This run uses the ASAP7 PDK with modified .lib files. The gates' delay, capacitance and power values were changed, so the results differ from those of the original ASAP7. The other PDK files (.lef, .gds, wire RC) are unchanged.

===== config.mk =====
export PLATFORM = asap7
export DESIGN_NAME = entry_alloc_ctrl
export DESIGN_NICKNAME = d
export VERILOG_FILES = /design/src/rtl/entry_alloc_ctrl.sv
export SDC_FILE = /design/constraint.sdc
export NUM_CORES = 1
export LEC_CHECK = 0
export ABC_CLOCK_PERIOD_IN_PS = 260
export BUFFER_PORTS_ARGS = -buffer_cell BUFx2_ASAP7_75t_R
export CAP_MARGIN = 10
export CORE_MARGIN = 2
export CORE_UTILIZATION = 41
export CORNER = TC
export CTS_CLUSTER_SIZE = 25
export DETAILED_ROUTE_END_ITERATION = 16
export GPL_TIMING_DRIVEN = 0
export HOLD_SLACK_MARGIN = 3.0
export MAX_ROUTING_LAYER = M5
export PLACE_DENSITY = 0.76
export SYNTH_ARGS = -nofsm -noshare
export SYNTH_HDL_FRONTEND = slang
export SYNTH_SLANG_ARGS = --single-unit
export TC_NLDM_LIB_FILES = /design/modified/asap7sc7p5t_AO_RVT_TT_nldm_211120.lib /design/modified/asap7sc7p5t_INVBUF_RVT_TT_nldm_220122.lib /design/modified/asap7sc7p5t_OA_RVT_TT_nldm_211120.lib /design/modified/asap7sc7p5t_SIMPLE_RVT_TT_nldm_211120.lib /design/modified/asap7sc7p5t_SEQ_RVT_TT_nldm_220123.lib

===== constraint.sdc =====
# times in ps, capacitances in fF
create_clock -name clk -period 260 [get_ports clk]
set_input_delay 26 -clock clk [delete_from_list [all_inputs] [get_ports clk]]
set_output_delay 26 -clock clk [all_outputs]
set_load 1 [all_outputs]

===== src/rtl/entry_alloc_ctrl.sv =====
// rtl/entry_alloc_ctrl.sv - round-robin allocator and flush sequencer for a valid-bit vector
// Drives one single-bit write per cycle into the valid storage and reads back its full vector.
module entry_alloc_ctrl #(
  parameter int ADDR_LEN = 2,
  parameter int DATA_LEN = 2 ** ADDR_LEN
) (
  input  logic                clk,
  input  logic                rst_n,
  input  logic                alloc_req,
  output logic                alloc_gnt,
  output logic [ADDR_LEN-1:0] alloc_addr,
  input  logic                free_valid,
  input  logic [ADDR_LEN-1:0] free_addr,
  input  logic                flush,
  output logic                flush_busy,
  input  logic [DATA_LEN-1:0] valid_vec,
  output logic                wen,
  output logic [ADDR_LEN-1:0] waddr,
  output logic                wdata,
  output logic                full,
  output logic                empty,
  output logic                free_err
);

  typedef enum logic {IDLE, FLUSH} state_t;

  state_t              state;
  logic [ADDR_LEN-1:0] rr_ptr;
  logic [ADDR_LEN-1:0] flush_cnt;
  logic                found;
  logic [ADDR_LEN-1:0] idx;
  logic [ADDR_LEN-1:0] cand;

  assign full  = &valid_vec;
  assign empty = ~|valid_vec;

  // Walk offsets from farthest to nearest so the entry closest to rr_ptr wins.
  always_comb begin
    found = 1'b0;
    idx   = '0;
    cand  = '0;
    for (int k = DATA_LEN - 1; k >= 0; k--) begin
      cand = rr_ptr + k[ADDR_LEN-1:0];
      if (!valid_vec[cand]) begin
        found = 1'b1;
        idx   = cand;
      end
    end
  end

  always_comb begin
    alloc_gnt  = 1'b0;
    alloc_addr = '0;
    wen        = 1'b0;
    waddr      = '0;
    wdata      = 1'b0;
    flush_busy = 1'b0;
    if (rst_n) begin
      case (state)
        IDLE: begin
          if (flush) begin
            wen = 1'b0;
          end else if (free_valid) begin
            wen   = 1'b1;
            waddr = free_addr;
          end else if (alloc_req && !full && found) begin
            alloc_gnt  = 1'b1;
            alloc_addr = idx;
            wen        = 1'b1;
            waddr      = idx;
            wdata      = 1'b1;
          end
        end
        FLUSH: begin
          flush_busy = 1'b1;
          wen        = 1'b1;
          waddr      = flush_cnt;
        end
        default: ;
      endcase
    end
  end

  always_ff @(posedge clk) begin
    if (!rst_n) begin
      state     <= IDLE;
      rr_ptr    <= '0;
      flush_cnt <= '0;
      free_err  <= 1'b0;
    end else begin
      free_err <= 1'b0;
      case (state)
        IDLE: begin
          if (flush) begin
            state     <= FLUSH;
            flush_cnt <= '0;
          end else if (free_valid) begin
            free_err <= ~valid_vec[free_addr];
          end else if (alloc_gnt) begin
            rr_ptr <= idx + 1'b1;
          end
        end
        FLUSH: begin
          flush_cnt <= flush_cnt + 1'b1;
          if (flush_cnt == ADDR_LEN'(DATA_LEN - 1)) begin
            state  <= IDLE;
            rr_ptr <= '0;
          end
        end
        default: state <= IDLE;
      endcase
    end
  end

endmodule


===== asap7_excerpts/config.mk =====
# Excerpt of asap7/config.mk
# The design's config.mk overrides what is set with ?=.
export DONT_USE_CELLS          = *x1p*_ASAP7* *xp*_ASAP7*
export DONT_USE_CELLS          += SDF* ICG*
export MIN_ROUTING_LAYER       ?= M2
export MIN_CLK_ROUTING_LAYER   ?= M4
export MAX_ROUTING_LAYER       ?= M7

===== asap7_excerpts/tech.lef =====
# Excerpt of asap7/lef/asap7_tech_1x_201209.lef
LAYER M1
  TYPE ROUTING ;
  DIRECTION VERTICAL ;
  PITCH 0.036 ;
  WIDTH 0.018 ;
END M1
LAYER M2
  TYPE ROUTING ;
  DIRECTION HORIZONTAL ;
  WIDTH 0.018 ;
  PITCH 0.045 0.036 ;
END M2
LAYER M3
  TYPE ROUTING ;
  DIRECTION VERTICAL ;
  PITCH 0.036 ;
  WIDTH 0.018 ;
END M3
LAYER M4
  TYPE ROUTING ;
  DIRECTION HORIZONTAL ;
  PITCH 0.048 ;
  WIDTH 0.024 ;
END M4
LAYER M5
  TYPE ROUTING ;
  DIRECTION VERTICAL ;
  PITCH 0.048 ;
  WIDTH 0.024 ;
END M5
LAYER M6
  TYPE ROUTING ;
  DIRECTION HORIZONTAL ;
  PITCH 0.064 ;
  WIDTH 0.032 ;
END M6
LAYER M7
  TYPE ROUTING ;
  DIRECTION VERTICAL ;
  PITCH 0.064 ;
  WIDTH 0.032 ;
  TYPE ROUTING ;
  DIRECTION VERTICAL ;
END M7
# Excerpt of asap7/lef/asap7sc7p5t_28_R_1x_220121a.lef
SITE asap7sc7p5t
  CLASS CORE ;
  SIZE 0.054 BY 0.270 ;
END asap7sc7p5t

===== asap7_excerpts/setRC.tcl =====
# Excerpt of asap7/setRC.tcl
# Resistance in kohm and capacitance in fF, per um of wire. Final timing uses extracted values instead.
set_layer_rc -layer M2 -resistance 4.62311E-02 -capacitance 1.84542E-01
set_layer_rc -layer M3 -resistance 3.63251E-02 -capacitance 1.53955E-01
set_layer_rc -layer M4 -resistance 2.03083E-02 -capacitance 1.89434E-01
set_layer_rc -layer M5 -resistance 1.93005E-02 -capacitance 1.71593E-01
set_layer_rc -layer M6 -resistance 1.18619E-02 -capacitance 1.76146E-01
set_layer_rc -layer M7 -resistance 1.25311E-02 -capacitance 1.47030E-01
set_wire_rc -signal -resistance 3.23151E-02 -capacitance 1.73323E-01
set_wire_rc -clock -resistance 5.13971E-02 -capacitance 1.44549E-01

===== asap7_excerpts/modified/cells.lib =====
/* Modified .lib (not the original ASAP7 values) */
/* An excerpt, not the whole library; the values are the modified ones that the flow read. Cells:
   for some kinds of gate, the type with the most total area after synthesis of the first run. It
   also covers part of the worst setup path after layout of the first run. Delay tables are given
   for some arcs of that path, cut to the rows and columns near its slews and loads. Where several
   tables fit an arc's edges, the slowest sets its delay; tables that set no delay on this path are
   left out. The other tables are samples, cut to their first index points. All files have the units
   and conditions of the first. Other cells, attributes and tables are omitted. */
/* /design/modified/asap7sc7p5t_AO_RVT_TT_nldm_211120.lib (modified) */
library (asap7sc7p5t_AO_RVT_TT_nldm_211120) {
  delay_model : table_lookup;
  capacitive_load_unit (1,ff);
  leakage_power_unit : "1pW";
  time_unit : "1ps";
  voltage_unit : "1V";
  nom_voltage : 0.7;
  lu_table_template (delay_template_7x7_x1) {
    variable_1 : input_net_transition;
    variable_2 : total_output_net_capacitance;
  }
  cell (AO221x1_ASAP7_75t_R) {
    area : 0.1458;
    pin (Y) {
      direction : output;
      function : "(A1 * A2) + (B1 * B2) + (C)";
      max_capacitance : 46.08;
      timing () {
        related_pin : "C";
        timing_sense : positive_unate;
        timing_type : combinational;
        when : "(A1 * !A2 * B1 * !B2)";
        cell_fall (delay_template_7x7_x1) {
          index_1 ("20, 40");
          index_2 ("0.72, 1.44, 2.88");
          values ( \
            "46.9049, 52.0386, 60.4802", \
            "53.6345, 58.7631, 67.2381" \
          );
        }
      }
    }
    pin (A1) {
      direction : input;
      capacitance : 0.566292;
      rise_capacitance : 0.557905;
      fall_capacitance : 0.566292;
    }
    pin (A2) {
      direction : input;
      capacitance : 0.525127;
      rise_capacitance : 0.52247;
      fall_capacitance : 0.525127;
    }
    pin (B1) {
      direction : input;
      capacitance : 0.621403;
      rise_capacitance : 0.621174;
      fall_capacitance : 0.621403;
    }
    pin (B2) {
      direction : input;
      capacitance : 0.581945;
      rise_capacitance : 0.581945;
      fall_capacitance : 0.575286;
    }
    pin (C) {
      direction : input;
      capacitance : 0.57799;
      rise_capacitance : 0.570302;
      fall_capacitance : 0.57799;
    }
  }
  cell (AO221x2_ASAP7_75t_R) {
    area : 0.16038;
    leakage_power () {
      value : 265.72;
    }
    pin (Y) {
      direction : output;
      function : "(A1 * A2) + (B1 * B2) + (C)";
      max_capacitance : 92.16;
    }
    pin (A1) {
      direction : input;
      capacitance : 0.56562;
      rise_capacitance : 0.557276;
      fall_capacitance : 0.56562;
    }
    pin (A2) {
      direction : input;
      capacitance : 0.524561;
      rise_capacitance : 0.522174;
      fall_capacitance : 0.524561;
    }
    pin (B1) {
      direction : input;
      capacitance : 0.621071;
      rise_capacitance : 0.620844;
      fall_capacitance : 0.621071;
    }
    pin (B2) {
      direction : input;
      capacitance : 0.581659;
      rise_capacitance : 0.581659;
      fall_capacitance : 0.575046;
    }
    pin (C) {
      direction : input;
      capacitance : 0.57754;
      rise_capacitance : 0.569648;
      fall_capacitance : 0.57754;
    }
  }
}
/* /design/modified/asap7sc7p5t_INVBUF_RVT_TT_nldm_220122.lib (modified) */
library (asap7sc7p5t_INVBUF_RVT_TT_nldm_211120) {
  lu_table_template (delay_template_7x7_x1) {
    variable_1 : input_net_transition;
    variable_2 : total_output_net_capacitance;
  }
  power_lut_template (power_template_7x7_x1) {
    variable_1 : input_transition_time;
    variable_2 : total_output_net_capacitance;
  }
  cell (BUFx2_ASAP7_75t_R) {
    area : 0.0729;
    leakage_power () {
      value : 111.869;
    }
    pin (Y) {
      direction : output;
      function : "A";
      max_capacitance : 92.16;
    }
    pin (A) {
      direction : input;
      capacitance : 0.534279;
      rise_capacitance : 0.534279;
      fall_capacitance : 0.53423;
    }
  }
  cell (BUFx3_ASAP7_75t_R) {
    area : 0.08748;
    pin (Y) {
      direction : output;
      function : "A";
      max_capacitance : 92.16;
      timing () {
        related_pin : "A";
        timing_sense : positive_unate;
        timing_type : combinational;
        cell_rise (delay_template_7x7_x1) {
          index_1 ("10, 20");
          index_2 ("1.44, 2.88");
          values ( \
            "22.5826, 25.7441", \
            "26.9271, 30.0572" \
          );
        }
      }
    }
    pin (A) {
      direction : input;
      capacitance : 0.62959;
      rise_capacitance : 0.62959;
      fall_capacitance : 0.629566;
    }
  }
  cell (INVx1_ASAP7_75t_R) {
    area : 0.04374;
    leakage_power () {
      value : 55.2515;
    }
    pin (Y) {
      direction : output;
      function : "!A";
      max_capacitance : 46.08;
      timing () {
        related_pin : "A";
        timing_sense : negative_unate;
        timing_type : combinational;
        cell_fall (delay_template_7x7_x1) {
          index_1 ("40, 80, 160");
          index_2 ("0.72, 1.44, 2.88");
          values ( \
            "15.392, 20.6742, 28.5165", \
            "20.1347, 27.5128, 38.5081", \
            "26.1215, 36.2371, 51.464" \
          );
        }
      }
      internal_power () {
        related_pin : "A";
        rise_power (power_template_7x7_x1) {
          index_1 ("5, 10, 20");
          index_2 ("0.72, 1.44, 2.88");
          values ( \
            "0.11185, 0.114776, 0.116754", \
            "0.106938, 0.109699, 0.110544", \
            "0.105216, 0.106961, 0.11043" \
          );
        }
      }
    }
    pin (A) {
      direction : input;
      capacitance : 0.68812;
      rise_capacitance : 0.68812;
      fall_capacitance : 0.687808;
    }
  }
}
/* /design/modified/asap7sc7p5t_OA_RVT_TT_nldm_211120.lib (modified) */
library (asap7sc7p5t_OA_RVT_TT_nldm_211120) {
  lu_table_template (delay_template_7x7_x1) {
    variable_1 : input_net_transition;
    variable_2 : total_output_net_capacitance;
  }
  power_lut_template (power_template_7x7_x1) {
    variable_1 : input_transition_time;
    variable_2 : total_output_net_capacitance;
  }
  cell (OA21x2_ASAP7_75t_R) {
    area : 0.10206;
    leakage_power () {
      value : 300.519;
    }
    pin (Y) {
      direction : output;
      function : "(A1 * B) + (A2 * B)";
      max_capacitance : 92.16;
      timing () {
        related_pin : "A1";
        timing_sense : positive_unate;
        timing_type : combinational;
        cell_rise (delay_template_7x7_x1) {
          index_1 ("5, 10");
          index_2 ("1.44, 2.88");
          values ( \
            "17.459, 20.5115", \
            "18.7178, 21.7683" \
          );
        }
      }
      internal_power () {
        related_pin : "B";
        when : "(!A1 * A2)";
        rise_power (power_template_7x7_x1) {
          index_1 ("5, 10");
          index_2 ("1.44, 2.88, 5.76");
          values ( \
            "0.209391, 0.21951, 0.229776", \
            "0.204927, 0.214741, 0.225269" \
          );
        }
      }
    }
    pin (A1) {
      direction : input;
      capacitance : 0.660074;
      rise_capacitance : 0.651103;
      fall_capacitance : 0.660074;
    }
    pin (A2) {
      direction : input;
      capacitance : 0.69602;
      rise_capacitance : 0.69487;
      fall_capacitance : 0.69602;
    }
    pin (B) {
      direction : input;
      capacitance : 0.681458;
      rise_capacitance : 0.681458;
      fall_capacitance : 0.672482;
    }
  }
}
/* /design/modified/asap7sc7p5t_SIMPLE_RVT_TT_nldm_211120.lib (modified) */
library (asap7sc7p5t_SIMPLE_RVT_TT_nldm_211120) {
  lu_table_template (delay_template_7x7_x1) {
    variable_1 : input_net_transition;
    variable_2 : total_output_net_capacitance;
  }
  cell (AND3x1_ASAP7_75t_R) {
    area : 0.08748;
    leakage_power () {
      value : 143.079;
    }
    pin (Y) {
      direction : output;
      function : "(A * B * C)";
      max_capacitance : 46.08;
      timing () {
        related_pin : "A";
        timing_sense : positive_unate;
        timing_type : combinational;
        cell_rise (delay_template_7x7_x1) {
          index_1 ("5, 10, 20");
          index_2 ("0.72, 1.44, 2.88");
          values ( \
            "27.16, 31.8501, 39.8712", \
            "28.7668, 33.5156, 41.4445", \
            "32.3207, 36.933, 44.9401" \
          );
        }
      }
    }
    pin (A) {
      direction : input;
      capacitance : 0.648731;
      rise_capacitance : 0.648012;
      fall_capacitance : 0.648731;
    }
    pin (B) {
      direction : input;
      capacitance : 0.608317;
      rise_capacitance : 0.608317;
      fall_capacitance : 0.595211;
    }
    pin (C) {
      direction : input;
      capacitance : 0.607519;
      rise_capacitance : 0.607519;
      fall_capacitance : 0.593205;
    }
  }
  cell (NAND2x1_ASAP7_75t_R) {
    area : 0.08748;
    leakage_power () {
      value : 121.343;
    }
    pin (Y) {
      direction : output;
      function : "(!A) + (!B)";
      max_capacitance : 46.08;
      timing () {
        related_pin : "A";
        timing_sense : negative_unate;
        timing_type : combinational;
        cell_rise (delay_template_7x7_x1) {
          index_1 ("5, 10");
          index_2 ("0.72, 1.44, 2.88");
          values ( \
            "9.6507, 12.4074, 17.7842", \
            "11.246, 14.0932, 19.4521" \
          );
        }
      }
    }
    pin (A) {
      direction : input;
      capacitance : 0.960478;
      rise_capacitance : 0.960478;
      fall_capacitance : 0.925352;
    }
    pin (B) {
      direction : input;
      capacitance : 0.960621;
      rise_capacitance : 0.959178;
      fall_capacitance : 0.960621;
    }
  }
  cell (NOR2x1_ASAP7_75t_R) {
    area : 0.08748;
    leakage_power () {
      value : 128.839;
    }
    pin (Y) {
      direction : output;
      function : "(!A * !B)";
      max_capacitance : 46.08;
      timing () {
        related_pin : "B";
        timing_sense : negative_unate;
        timing_type : combinational;
        cell_rise (delay_template_7x7_x1) {
          index_1 ("10, 20");
          index_2 ("0.72, 1.44");
          values ( \
            "9.13064, 11.9656", \
            "11.5412, 14.8757" \
          );
        }
      }
    }
    pin (A) {
      direction : input;
      capacitance : 1.12152;
      rise_capacitance : 1.07939;
      fall_capacitance : 1.12152;
    }
    pin (B) {
      direction : input;
      capacitance : 1.13924;
      rise_capacitance : 1.13924;
      fall_capacitance : 1.13648;
    }
  }
  cell (OR3x1_ASAP7_75t_R) {
    area : 0.08748;
    leakage_power () {
      value : 92.8593;
    }
    pin (Y) {
      direction : output;
      function : "(A) + (B) + (C)";
      max_capacitance : 46.08;
      timing () {
        related_pin : "A";
        timing_sense : positive_unate;
        timing_type : combinational;
        cell_rise (delay_template_7x7_x1) {
          index_1 ("5, 10, 20");
          index_2 ("0.72, 1.44, 2.88");
          values ( \
            "11.309, 13.9102, 18.8536", \
            "12.7333, 15.3297, 20.2808", \
            "15.1771, 17.7797, 22.7363" \
          );
        }
      }
    }
    pin (A) {
      direction : input;
      capacitance : 0.774877;
      rise_capacitance : 0.774877;
      fall_capacitance : 0.77213;
    }
    pin (B) {
      direction : input;
      capacitance : 0.724511;
      rise_capacitance : 0.709683;
      fall_capacitance : 0.724511;
    }
    pin (C) {
      direction : input;
      capacitance : 0.724886;
      rise_capacitance : 0.708675;
      fall_capacitance : 0.724886;
    }
  }
}
/* /design/modified/asap7sc7p5t_SEQ_RVT_TT_nldm_220123.lib (modified) */
library (asap7sc7p5t_SEQ_RVT_TT_nldm_220123) {
  lu_table_template (delay_template_7x7) {
    variable_1 : input_net_transition;
    variable_2 : total_output_net_capacitance;
  }
  power_lut_template (passive_power_template_7x1) {
    variable_1 : input_transition_time;
  }
  cell (DFFHQNx1_ASAP7_75t_R) {
    area : 0.2916;
    leakage_power () {
      value : 404.337;
    }
    pin (QN) {
      direction : output;
      function : "IQN";
      max_capacitance : 46.08;
      timing () {
        related_pin : "CLK";
        timing_sense : non_unate;
        timing_type : rising_edge;
        cell_rise (delay_template_7x7) {
          index_1 ("20, 40");
          index_2 ("1.44, 2.88, 5.76");
          values ( \
            "63.5593, 72.449, 87.3527", \
            "69.6107, 78.5067, 93.4056" \
          );
        }
      }
    }
    pin (CLK) {
      direction : input;
      capacitance : 0.484231;
      rise_capacitance : 0.483956;
      fall_capacitance : 0.484231;
      internal_power () {
        when : "(!D * !QN)";
        fall_power (passive_power_template_7x1) {
          index_1 ("5, 10, 20");
          values ( \
            "0.700081, 0.695894, 0.688697" \
          );
        }
      }
    }
    pin (D) {
      direction : input;
      capacitance : 0.569998;
      rise_capacitance : 0.569998;
      fall_capacitance : 0.56682;
    }
    ff (IQN,IQNN) {
      clocked_on : "CLK";
      next_state : "!D";
    }
  }
}

# results with the modified .lib
Use of the excerpt's cells after synthesis of the first run
{ "synth_cell_usage": {"columns": ["cell_type", "count", "area_um2"], "rows": [
  ["DFFHQNx1", 6, 1.750],
  ["INVx1", 16, 0.700],
  ["OA21x2", 5, 0.510],
  ["AO221x2", 3, 0.481],
  ["AND3x1", 5, 0.437],
  ["NAND2x1", 5, 0.437],
  ["AO221x1", 2, 0.292],
  ["OR3x1", 3, 0.262],
  ["NOR2x1", 2, 0.175],
  ["BUFx2", 2, 0.146],
  ["other types (11)", 19, 2.012],
  ["total", 68, 7.203]
]} }

Cell delays on the worst setup path of the routed design of the first run
With extracted wires. A load is pins plus wire; the timer also models wire resistance, so a delay can differ from the table's value at that load.
{ "layout_launch": {"path_kind": "reg-to-output", "launch_clock_arrival_ps": 50.6} }
{ "layout_path_arcs": {"columns": ["cell_type", "pins", "edges", "wire_delay_in_ps", "in_slew_ps", "fanout", "load_fF", "cell_delay_ps"], "rows": [
  ["DFFHQNx1", "CLK -> QN", "rise -> rise", 0.0, 20.2, 4, 2.95, 72.8],
  ["INVx1", "A -> Y", "rise -> fall", 0.2, 42.6, 2, 1.54, 21.6],
  ["AO221x1", "C -> Y", "fall -> fall", 0.0, 24.0, 1, 0.85, 49.1],
  ["AO22x2", "B2 -> Y", "fall -> fall", 0.1, 18.7, 2, 1.94, 43.4],
  ["NOR2x1", "B -> Y", "fall -> rise", 0.1, 19.3, 2, 1.28, 13.9],
  ["AO221x1", "C -> Y", "rise -> rise", 0.1, 16.8, 1, 0.69, 30.8],
  ["BUFx3", "A -> Y", "rise -> rise", 0.0, 18.9, 1, 1.21, 25.9]
]} }
{ "layout_path_end": {"t_arrival_ps": 308.9, "required_time_ps": 234.0, "slack_ps": -74.9} }

# results with the modified .lib
==> metrics.md, run 1 <==
| Metric | Value |
|---|---|
| Status | `finished, violations left` |
| Failing checks | `setup timing` |
| Highest Signal Layer | `M5` |
| Syn. warnings | `1` |
| Worst r2r src | `state` |
| Dominant cell type by area after synthesis | `DFFHQNx1` |
| Maximum clock path buffer count | `2` |
| First-pass detailed-route iteration total | `2` |
| Worst Reg2Reg Path Length in Cells | `7` |
| Yosys top cell area share | `0.243` |
| CTS tree | `done` |
| Most common cell after layout, fill and taps aside | `BUFx2` |
| Setup total negative slack | `-260 ps` |
| Worst-Skew Late Latency | `51 ps` |
| PortBufs | `20` |
| Drt via density | `5.59` |
| Power Density | `7590 nW/µm²` |
| Residual DRC | `0` |
| Synth cell types | `21` |
| Max-Cap Viols | `0` |
| DP HPWL | `146 µm` |
| Total Routed Length | `205 µm` |
| Placed Cells | `116` |
| Die X-Extent | `8.19 µm` |
| Grt ovf | `0` |
| Final setup viols | `7` |
| Minimum clock period | `335 ps` |
| Initial Util | `0.464` |
| Crit. Startpoint | `rr_ptr[1]` |
| Finished Layout Cells | `135` |
| Mapped Area | `7.20 µm²` |
| RR Endpoint | `rr_ptr[1]` |
| Commonest cells after routing, fill and taps aside | `19 x BUFx2, 15 x INVx1, 15 x BUFx3, 8 x BUFx6f, 6 x DFFHQNx1` |
| GPL Wtd Cong | `0.551` |
| Post-CTS Hold Buffers | `0` |
| Clk root buf | `BUFx2` |
| Die Y | `8.19 µm` |
| First-pass GRT wire length | `331 µm` |
| Max-slew violations | `0` |
| Fin crit share | `1.29` |
| Delay-heaviest family, CP | `compound AO/OA/AOI/OAI gates` |
| Critical path type | `flop to output pin` |
| Mean Syn Cell Area | `0.106 µm²` |
| RSZ-0062 raised after global routing | `true` |
| CP Launch Type | `flop` |
| Worst Path Required | `234 ps` |
| Worst path most repeated cell | `AO221x1` |
| Violation count after the first detailed-route iteration | `19` |
| Area of the multi-input gates | `4.37 µm²` |
| Critical path endpoint | `waddr[0]` |
| Clk sink count | `6` |
| Synth top area cells | `DFFHQNx1 24%, INVx1 9.7%, OA21x2 7.1%` |
| Pin count of the biggest net entering global routing | `9` |
| Setup slack, reg-to-reg | `-5 ps` |
| All-layer global routing usage | `0.0508` |
| Syn Nets | `79` |
| Worst Setup End Kind | `output pin` |
| DRT M2 WL | `73 µm` |
| Rel. slew slack | `0.854` |
| Net count, final | `120` |
| M3 wire length | `86 µm` |
| Antenna-violating nets left | `0` |
| Core footprint | `15.5 µm²` |
| WP depth | `6` |
| FF+latch area | `1.75 µm²` |
| Area delta synth->final | `61.3%` |
| Final setup margin | `-74.9 ps` |
| I/O pin count | `22` |
| Die area | `67.1 µm²` |
| Endpoints failing hold | `0` |
| Clock skew | `3.19 ps` |
| Worst slew pin tran | `46.7 ps` |
| Mapped Cells | `68` |
| Yosys reg bits | `6` |
| Max VDD drop | `0.00269 V` |
| Routed via count | `754` |
| CP max-delay cell | `DFFHQNx1` |
| Buf+Inv Stages, Crit Path | `2` |
| Clock Pin Slew Worst Setup and Hold Paths | `20 ps` |
| Leakage power | `14.8 nW` |
| Share of cells above drive strength 1 | `0.579` |
| Slowest stage delay, CP | `73 ps` |
| F_max | `2.99 GHz` |
| Worst hold path type | `input port to flop` |
| Seq/Total Area, Yosys | `0.243` |
| DR WL M4 | `22 µm` |
| # fillers | `84` |
| H-tree Lvls | `1` |
| Arr. time, crit path | `309 ps` |
| CP Max Fanout | `4` |
| Final Total Pwr | `0.0882 mW` |
| CTS Buf Count | `3` |
| Routed len/inst | `1.52 µm` |
| FP Rows | `14` |
| Cell Chain, Critical Path | `INVx1, AO221x1, AO22x2, NOR2x1, AO221x1, BUFx3` |
| WHS | `13.7 ps` |
| Number of global-route vias before repair | `739` |
| Ant. Diodes | `0` |
synth_stat cells (all sizes together):
cell / number
AO22: 1
AO221: 5
BUF: 3
OA21: 5
AND3: 5
OR5: 1
AND4: 1
AO21: 4
AOI21: 1
OR4: 1
NAND2: 5
DFFHQN: 6
AND2: 4
NOR2: 2
INV: 17
OA211: 3
OR3: 3
AO32: 1
worst min-delay path by stage:
stage,end,cells past startpoint,slack [ps],startpoint
after detailed placement,state,2,71,rst_n
after global placement,state,2,70,rst_n
after global routing,state,2,13,rst_n
final,state,2,14,rst_n
after CTS,state,2,14,rst_n
after floorplan,free_err,2,48,free_valid
worst register-to-register path, stage by stage (launching register included):
cell and delay [ps]:
DFFHQNx1 65, NAND2x1 14, OR5x2 58, INVx5 14, BUFx6f 25, BUFx6f 24, AND3x1 30, AO21x1 25
metrics by stage:
stage | cell area [µm²] | worst slack [ps] | utilization
3_3_place_gp | 9.49 | -57.2 | 0.612
3_5_place_dp | 9.49 | -55.3 | 0.612
6_report | 11.6 | -74.9 | 0.749
2_1_floorplan | 7.22 | 1.31 | -
5_1_grt | 11.6 | -82.9 | 0.749
4_1_cts | 11.4 | -69.4 | 0.733
kinds of logic (layout without fill, tap and decap cells):
group,after synthesis,in the layout,synth area share
AO/OA/AOI/OAI,20,20,0.326
buffers and inverters,20,59,0.152
flip-flops,6,6,0.243
AND/OR/NAND/NOR,22,22,0.279
flip-flops by register name (all words and copies together), names as in the netlist:
name / count
flush_cnt: 2
free_err: 1
rr_ptr: 2
state: 1
cell type report:
cell class                      count  area share
Buffer                              3      0.0314
Clock buffer                        3      0.0188
Inverter                           17      0.0703
Multi-Input combinational cell     42       0.376
Sequential cell                     6       0.151
Tap cell                           28      0.0703
Timing Repair Buffer               36       0.282
where the power goes:
| group | switching [mW] | total, mW | internal (mW) |
|---|---|---|---|
| sequential | 0.00103 | 0.0361 | 0.0350 |
| combinational | 0.0122 | 0.0276 | 0.0154 |
| clock | 0.0113 | 0.0245 | 0.0132 |
layer usage:
metal / up-vias / GRT usage
M7: - / -
M6: 0 / -
M5: 0 / 0.0330
M4: 17 / 0.0212
M3: 44 / 0.0715
M2: 380 / 0.0682
M1: 313 / -
timing repair:
action,CTS,global route
setup buffers,14,3
resized for setup,13,4
setup endpoints to repair,6,9
pin swaps,2,3
No activity file was read; power rests on OpenSTA's default activity.
==> inputs of run 2 (changes only) <==
==> constraint.sdc (replaced) <==
# times in ps, capacitances in fF
create_clock -name clk -period 260 [get_ports clk]
set_input_delay 52 -clock clk [delete_from_list [all_inputs] [get_ports clk]]
set_output_delay 52 -clock clk [all_outputs]
set_load 1 [all_outputs]
# results with the modified .lib
==> run 2 against run 1 <==
The run still ends with setup timing unresolved. Sequential cell count unchanged. Register-to-register slack lost 21 ps. Clock skew fell by 0.72 ps. Critical endpoint is now waddr[1]. Largest power group unchanged.
==> metrics.md, run 2 (synthesis results as in run 1) <==
| Metric | Value |
|---|---|
| Status | `finished, violations left` |
| Failing checks | `setup timing` |
| Core footprint | `15.5 µm²` |
| Endpoints failing hold | `0` |
| All-layer global routing usage | `0.0540` |
| F_max | `2.80 GHz` |
| Power Density | `7480 nW/µm²` |
| Biggest registers after layout | `flush_cnt: 2 flops, rr_ptr: 2 flops` |
| Minimum clock period | `357 ps` |
| Clk sink count | `6` |
| Final setup margin | `-97.0 ps` |
| Fin crit share | `1.37` |
| CP max-delay cell | `DFFHQNx1` |
| CP Launch Type | `flop` |
| Routed len/inst | `1.58 µm` |
| Area delta synth->final | `76.3%` |
| Commonest cells after routing, fill and taps aside | `15 x INVx1, 15 x BUFx3, 13 x BUFx2, 12 x BUFx6f, 6 x DFFHQNx1` |
| First-pass detailed-route iteration total | `2` |
| Worst r2r src | `state` |
| RSZ-0062 raised after global routing | `true` |
| Total Routed Length | `215 µm` |
| Maximum clock path buffer count | `2` |
| Post-CTS Hold Buffers | `0` |
| Finished Cell Area | `12.7 µm²` |
| Max VDD drop | `0.00238 V` |
| Die area | `67.1 µm²` |
| DR WL M4 | `22 µm` |
| FP Rows | `14` |
| Final setup viols | `9` |
| Die X-Extent | `8.19 µm` |
| RR Endpoint | `rr_ptr[1]` |
| Share of cells above drive strength 1 | `0.602` |
| PortBufs | `20` |
| Clock skew | `2.47 ps` |
| First-pass GRT wire length | `343 µm` |
| Cell Chain, Critical Path | `BUFx3, AO21x1, NAND2x1, OA211x2, AO221x2, BUFx3` |
| Worst slew pin tran | `49.1 ps` |
| Hold_sp | `rst_n` |
| Worst Path Required | `208 ps` |
| Worst path most repeated cell | `BUFx3` |
| Delay-heaviest family, CP | `compound AO/OA/AOI/OAI gates` |
| Buf+Inv Stages, Crit Path | `2` |
| GPL Wtd Cong | `0.553` |
| Pin count of the biggest net entering global routing | `9` |
| M3 wire length | `92 µm` |
| DRT M2 WL | `78 µm` |
| Max-Cap Viols | `0` |
| DP HPWL | `145 µm` |
| Antenna-violating nets left | `0` |
| Hold path endpoint | `state` |
| Arr. time, crit path | `305 ps` |
| Initial Util | `0.464` |
| Worst hold path type | `input port to flop` |
| Die Y | `8.19 µm` |
| Clk root buf | `BUFx2` |
| Rel. slew slack | `0.847` |
| Max-slew violations | `0` |
| Pre-CTS setup slack | `-105 ps` |
| Placed Area | `9.49 µm²` |
| Net count, final | `121` |
| Finished Core Util | `0.819` |
| I/O pin count | `22` |
| Setup total negative slack | `-454 ps` |
| Worst hold path depth | `2` |
| Drt via density | `5.74` |
| Slowest stage delay, CP | `75 ps` |
| Worst Setup End Kind | `output pin` |
| Number of global-route vias before repair | `784` |
| CP Max Fanout | `5` |
| Worst-Skew Late Latency | `50 ps` |
| CTS tree | `done` |
| Clock Pin Slew Worst Setup and Hold Paths | `18 ps` |
| Critical path type | `flop to output pin` |
| CTS Buf Count | `3` |
| Violation count after the first detailed-route iteration | `3` |
| Residual DRC | `0` |
| Setup slack, reg-to-reg | `-26 ps` |
| Routed via count | `780` |
| H-tree Lvls | `1` |
| Final Total Pwr | `0.0950 mW` |
| Grt ovf | `0` |
| Ant. Diodes | `0` |
| Leakage power | `16.2 nW` |
| Worst Reg2Reg Path Length in Cells | `8` |
run 2: cell types whose count changed in the layout (fill, tap and decap cells not counted), sizes merged:
| cell | delta |
|---|---|
| BUF | +1 |
run 2: worst max path at each step:
stage | slack, ps | end | depth (start not counted) | startpoint
global route | -109 | waddr[1] | 6 | rr_ptr[0]
finish | -97 | waddr[1] | 6 | rr_ptr[0]
global placement | -106 | waddr[1] | 8 | valid_vec[3]
floorplan | -33 | waddr[1] | 6 | valid_vec[1]
detailed placement | -105 | waddr[1] | 8 | valid_vec[3]
CTS | -96 | waddr[1] | 6 | rr_ptr[0]
run 2: cell type report:
type	instances	area (µm²)
clock buffer	3	0.219
sequential	6	1.75
fill	76	2.81
multi-input combinational	42	4.51
inverter	17	0.831
tap	28	0.816
timing repair buffer	38	4.36
buffer	2	0.219
run 2: routing by layer:
metal / vias to the layer above / track usage / share of wire
M6: 0 / - / 0
M5: 0 / 0.0324 / 0.10
M4: 18 / 0.0254 / 0.10
M2: 403 / 0.0724 / 0.36
M7: - / - / 0
M1: 315 / - / -
M3: 44 / 0.0756 / 0.43
run 2: timing repair:
action,CTS,global route
pin swaps,7,6
resized for setup,37,7
setup buffers,17,3
endpoints found under the setup margin,8,10
cloned,0,0
run 2: stage by stage:
step           hold WS (ps)  std cells
3_5_place_dp           86.0        116
3_3_place_gp           85.9        116
2_1_floorplan          74.2         68
4_1_cts                41.8        135
5_1_grt                40.4        136
6_report               42.7        136
run 2: report_power, final:
part	switching [mW]	leakage (nW)	internal, mW	total, mW
Combinational	0.0132	13.7	0.0212	0.0344
Clock	0.0114	0.168	0.0132	0.0246
Sequential	0.00108	2.35	0.0350	0.0361
Total	0.0256	16.2	0.0694	0.0950
==> inputs of run 3 (changes only) <==
Settings changed: GPL_TIMING_DRIVEN 0 to unset, PLACE_DENSITY 0.76 to 0.72, SLEW_MARGIN set to 20.
# results with the modified .lib
==> run 3 against run 2 <==
The run still ends with setup timing unresolved. Routed wire length rose by 3.3%. Critical path depth did not move. Clock skew fell by 0.33 ps. Sequential cell count did not move. Utilization rose by 2.4 points. Non-clock buffer count rose by 13. Clock power fell by 3%. Largest power group unchanged.
==> metrics.md, run 3 (synthesis results as in run 1) <==
| Metric | Value |
|---|---|
| Status | `finished, violations left` |
| Failing checks | `setup timing` |
| Most common cell after layout, fill and taps aside | `BUFx3` |
| Delay-heaviest family, CP | `compound AO/OA/AOI/OAI gates` |
| First-pass GRT wire length | `348 µm` |
| RR Endpoint | `rr_ptr[1]` |
| Max-Cap Viols | `0` |
| Die X-Extent | `8.19 µm` |
| Pin count of the biggest net entering global routing | `8` |
| Maximum clock path buffer count | `2` |
| Worst Reg2Reg Path Length in Cells | `7` |
| Worst Path Required | `208 ps` |
| RSZ-0062 raised after global routing | `true` |
| # fillers | `78` |
| Final Total Pwr | `0.0958 mW` |
| Worst slew pin tran | `50.4 ps` |
| Setup total negative slack | `-436 ps` |
| CTS tree | `done` |
| WHS | `54.6 ps` |
| CP max-delay cell | `DFFHQNx1` |
| FF+latch area | `1.75 µm²` |
| Die Y | `8.19 µm` |
| Max-slew violations | `0` |
| First-pass detailed-route iteration total | `4` |
| CTS Buf Count | `3` |
| Combinational power share | `0.373` |
| Number of global-route vias before repair | `797` |
| DP HPWL | `170 µm` |
| Seq pwr share | `0.378` |
| Clock Pin Slew Worst Setup and Hold Paths | `18 ps` |
| Switch Pwr | `0.0256 mW` |
| CP Launch Type | `flop` |
| Slowest stage delay, CP | `72 ps` |
| Area delta synth->final | `81.6%` |
| I/O pin count | `22` |
| Minimum clock period | `357 ps` |
| Cell Chain, Critical Path | `INVx1, AO221x1, AO22x2, NOR2x1, AO221x1, BUFx3` |
| Clk root buf | `BUFx2` |
| Residual DRC | `0` |
| Power Density | `7320 nW/µm²` |
| Buf+Inv Stages, Crit Path | `2` |
| Routed len/inst | `1.49 µm` |
| Biggest registers after layout | `flush_cnt: 2 flops, rr_ptr: 2 flops` |
| Worst path most repeated cell | `AO221x1` |
| PortBufs | `21` |
| Grt ovf | `0` |
| Initial Util | `0.464` |
| Max VDD drop | `0.00259 V` |
| Setup slack, reg-to-reg | `-4 ps` |
| Crit. Startpoint | `rr_ptr[1]` |
| Endpoints failing hold | `0` |
| Net count, final | `134` |
| Drt via density | `5.44` |
| Critical path type | `flop to output pin` |
| Finished Core Util | `0.843` |
| Clock share of power | `0.249` |
| Total Routed Length | `222 µm` |
| Worst r2r src | `state` |
| Switching share of power | `0.267` |
| Antenna-violating nets left | `0` |
| Post-CTS Hold Buffers | `0` |
| Routed via count | `811` |
| Commonest cells after routing, fill and taps aside | `30 x BUFx3, 16 x BUFx2, 15 x INVx1, 10 x BUFx6f, 6 x DFFHQNx1` |
| Clk sink count | `6` |
| Arr. time, crit path | `305 ps` |
| Hold path endpoint | `rr_ptr[0]` |
| Worst hold path depth | `4` |
| GPL Wtd Cong | `0.553` |
| Die area | `67.1 µm²` |
| Final setup margin | `-97.5 ps` |
| Area of the multi-input gates | `4.43 µm²` |
| Placed Cells | `142` |
| Hold_sp | `rst_n` |
| Core footprint | `15.5 µm²` |
| Finished Layout Cells | `149` |
| H-tree Lvls | `1` |
| Clock skew | `2.15 ps` |
| Ant. Diodes | `0` |
| Rel. slew slack | `0.842` |
| Worst hold path type | `input port to flop` |
| F_max | `2.80 GHz` |
| All-layer global routing usage | `0.0525` |
| FP Rows | `14` |
| Share of cells above drive strength 1 | `0.628` |
| CP Max Fanout | `4` |
| Violation count after the first detailed-route iteration | `44` |
| Final setup viols | `9` |
| Leakage power | `16.1 nW` |
| Worst Setup End Kind | `output pin` |
| Internal power | `0.0701 mW` |
| Worst-Skew Late Latency | `50 ps` |
| Fin crit share | `1.37` |
==> run 3: cell types whose count changed in the layout (fill, tap and decap cells not counted) <==
cell     before  now
AND4x1        0    1
AND4x2        1    0
BUFx12f       3    0
BUFx2        13   16
BUFx3        15   30
BUFx6f       12   10
NAND2x1       4    5
NAND2x2       1    0
==> run 3: layout make-up <==
class / count / share of cell area
repair buffers: 53 / 0.385
flip-flops and latches: 6 / 0.134
clock buffers: 3 / 0.0167
inverters: 17 / 0.0635
well taps: 28 / 0.0624
multi-input cells: 42 / 0.339
==> run 3: timing repair <==
item / 4_1_cts / 5_1_grt
gates resized for setup: 13 / 14
setup buffers: 3 / 4
pin swaps: 3 / 5
setup endpoints to repair: 8 / 10
==> run 3: how the worst max path moves through the flow <==
stage | end | slack, ps | depth (start not counted)
floorplan | waddr[1] | -33 | 6
global placement | waddr[0] | -73 | 7
detailed placement | waddr[0] | -77 | 7
CTS | waddr[0] | -94 | 6
global route | waddr[0] | -107 | 6
finish | waddr[0] | -97 | 6
==> run 3: power by group through the flow <==
stage                     logic, mW  registers (mW)  clock network (mW)
after CTS                    0.0343          0.0362              0.0233
final                        0.0357          0.0362              0.0238
after floorplan              0.0139          0.0374                   0
after detailed placement     0.0315          0.0373                   0
after global routing         0.0370          0.0363              0.0252
after global placement       0.0311          0.0373                   0
==> run 3: routing by layer <==
metal / routed length (µm) / vias up / track usage
M3: 113 / 61 / 0.0825
M2: 65 / 389 / 0.0687
M4: 25 / 20 / 0.0248
M5: 18 / 0 / 0.0214
M6: 0 / 0 / -
M1: - / 341 / -
M7: 0 / - / -
==> run 3: metrics by stage <==
stage          setup slack, ps  instance area (µm²)
5_1_grt                   -107                 13.1
6_report                 -97.5                 13.1
4_1_cts                  -94.4                 12.6
3_5_place_dp             -76.6                 11.8
3_3_place_gp             -73.0                 11.8
2_1_floorplan            -33.3                 7.22
==> run 3: worst register-to-register path, stage delays in order, from the launching register on <==
cell      delay [ps]
DFFHQNx1          69
NAND2x1           15
OR5x2             52
INVx5             12
BUFx6f            24
BUFx6f            24
AND3x1            30
AO21x1            25
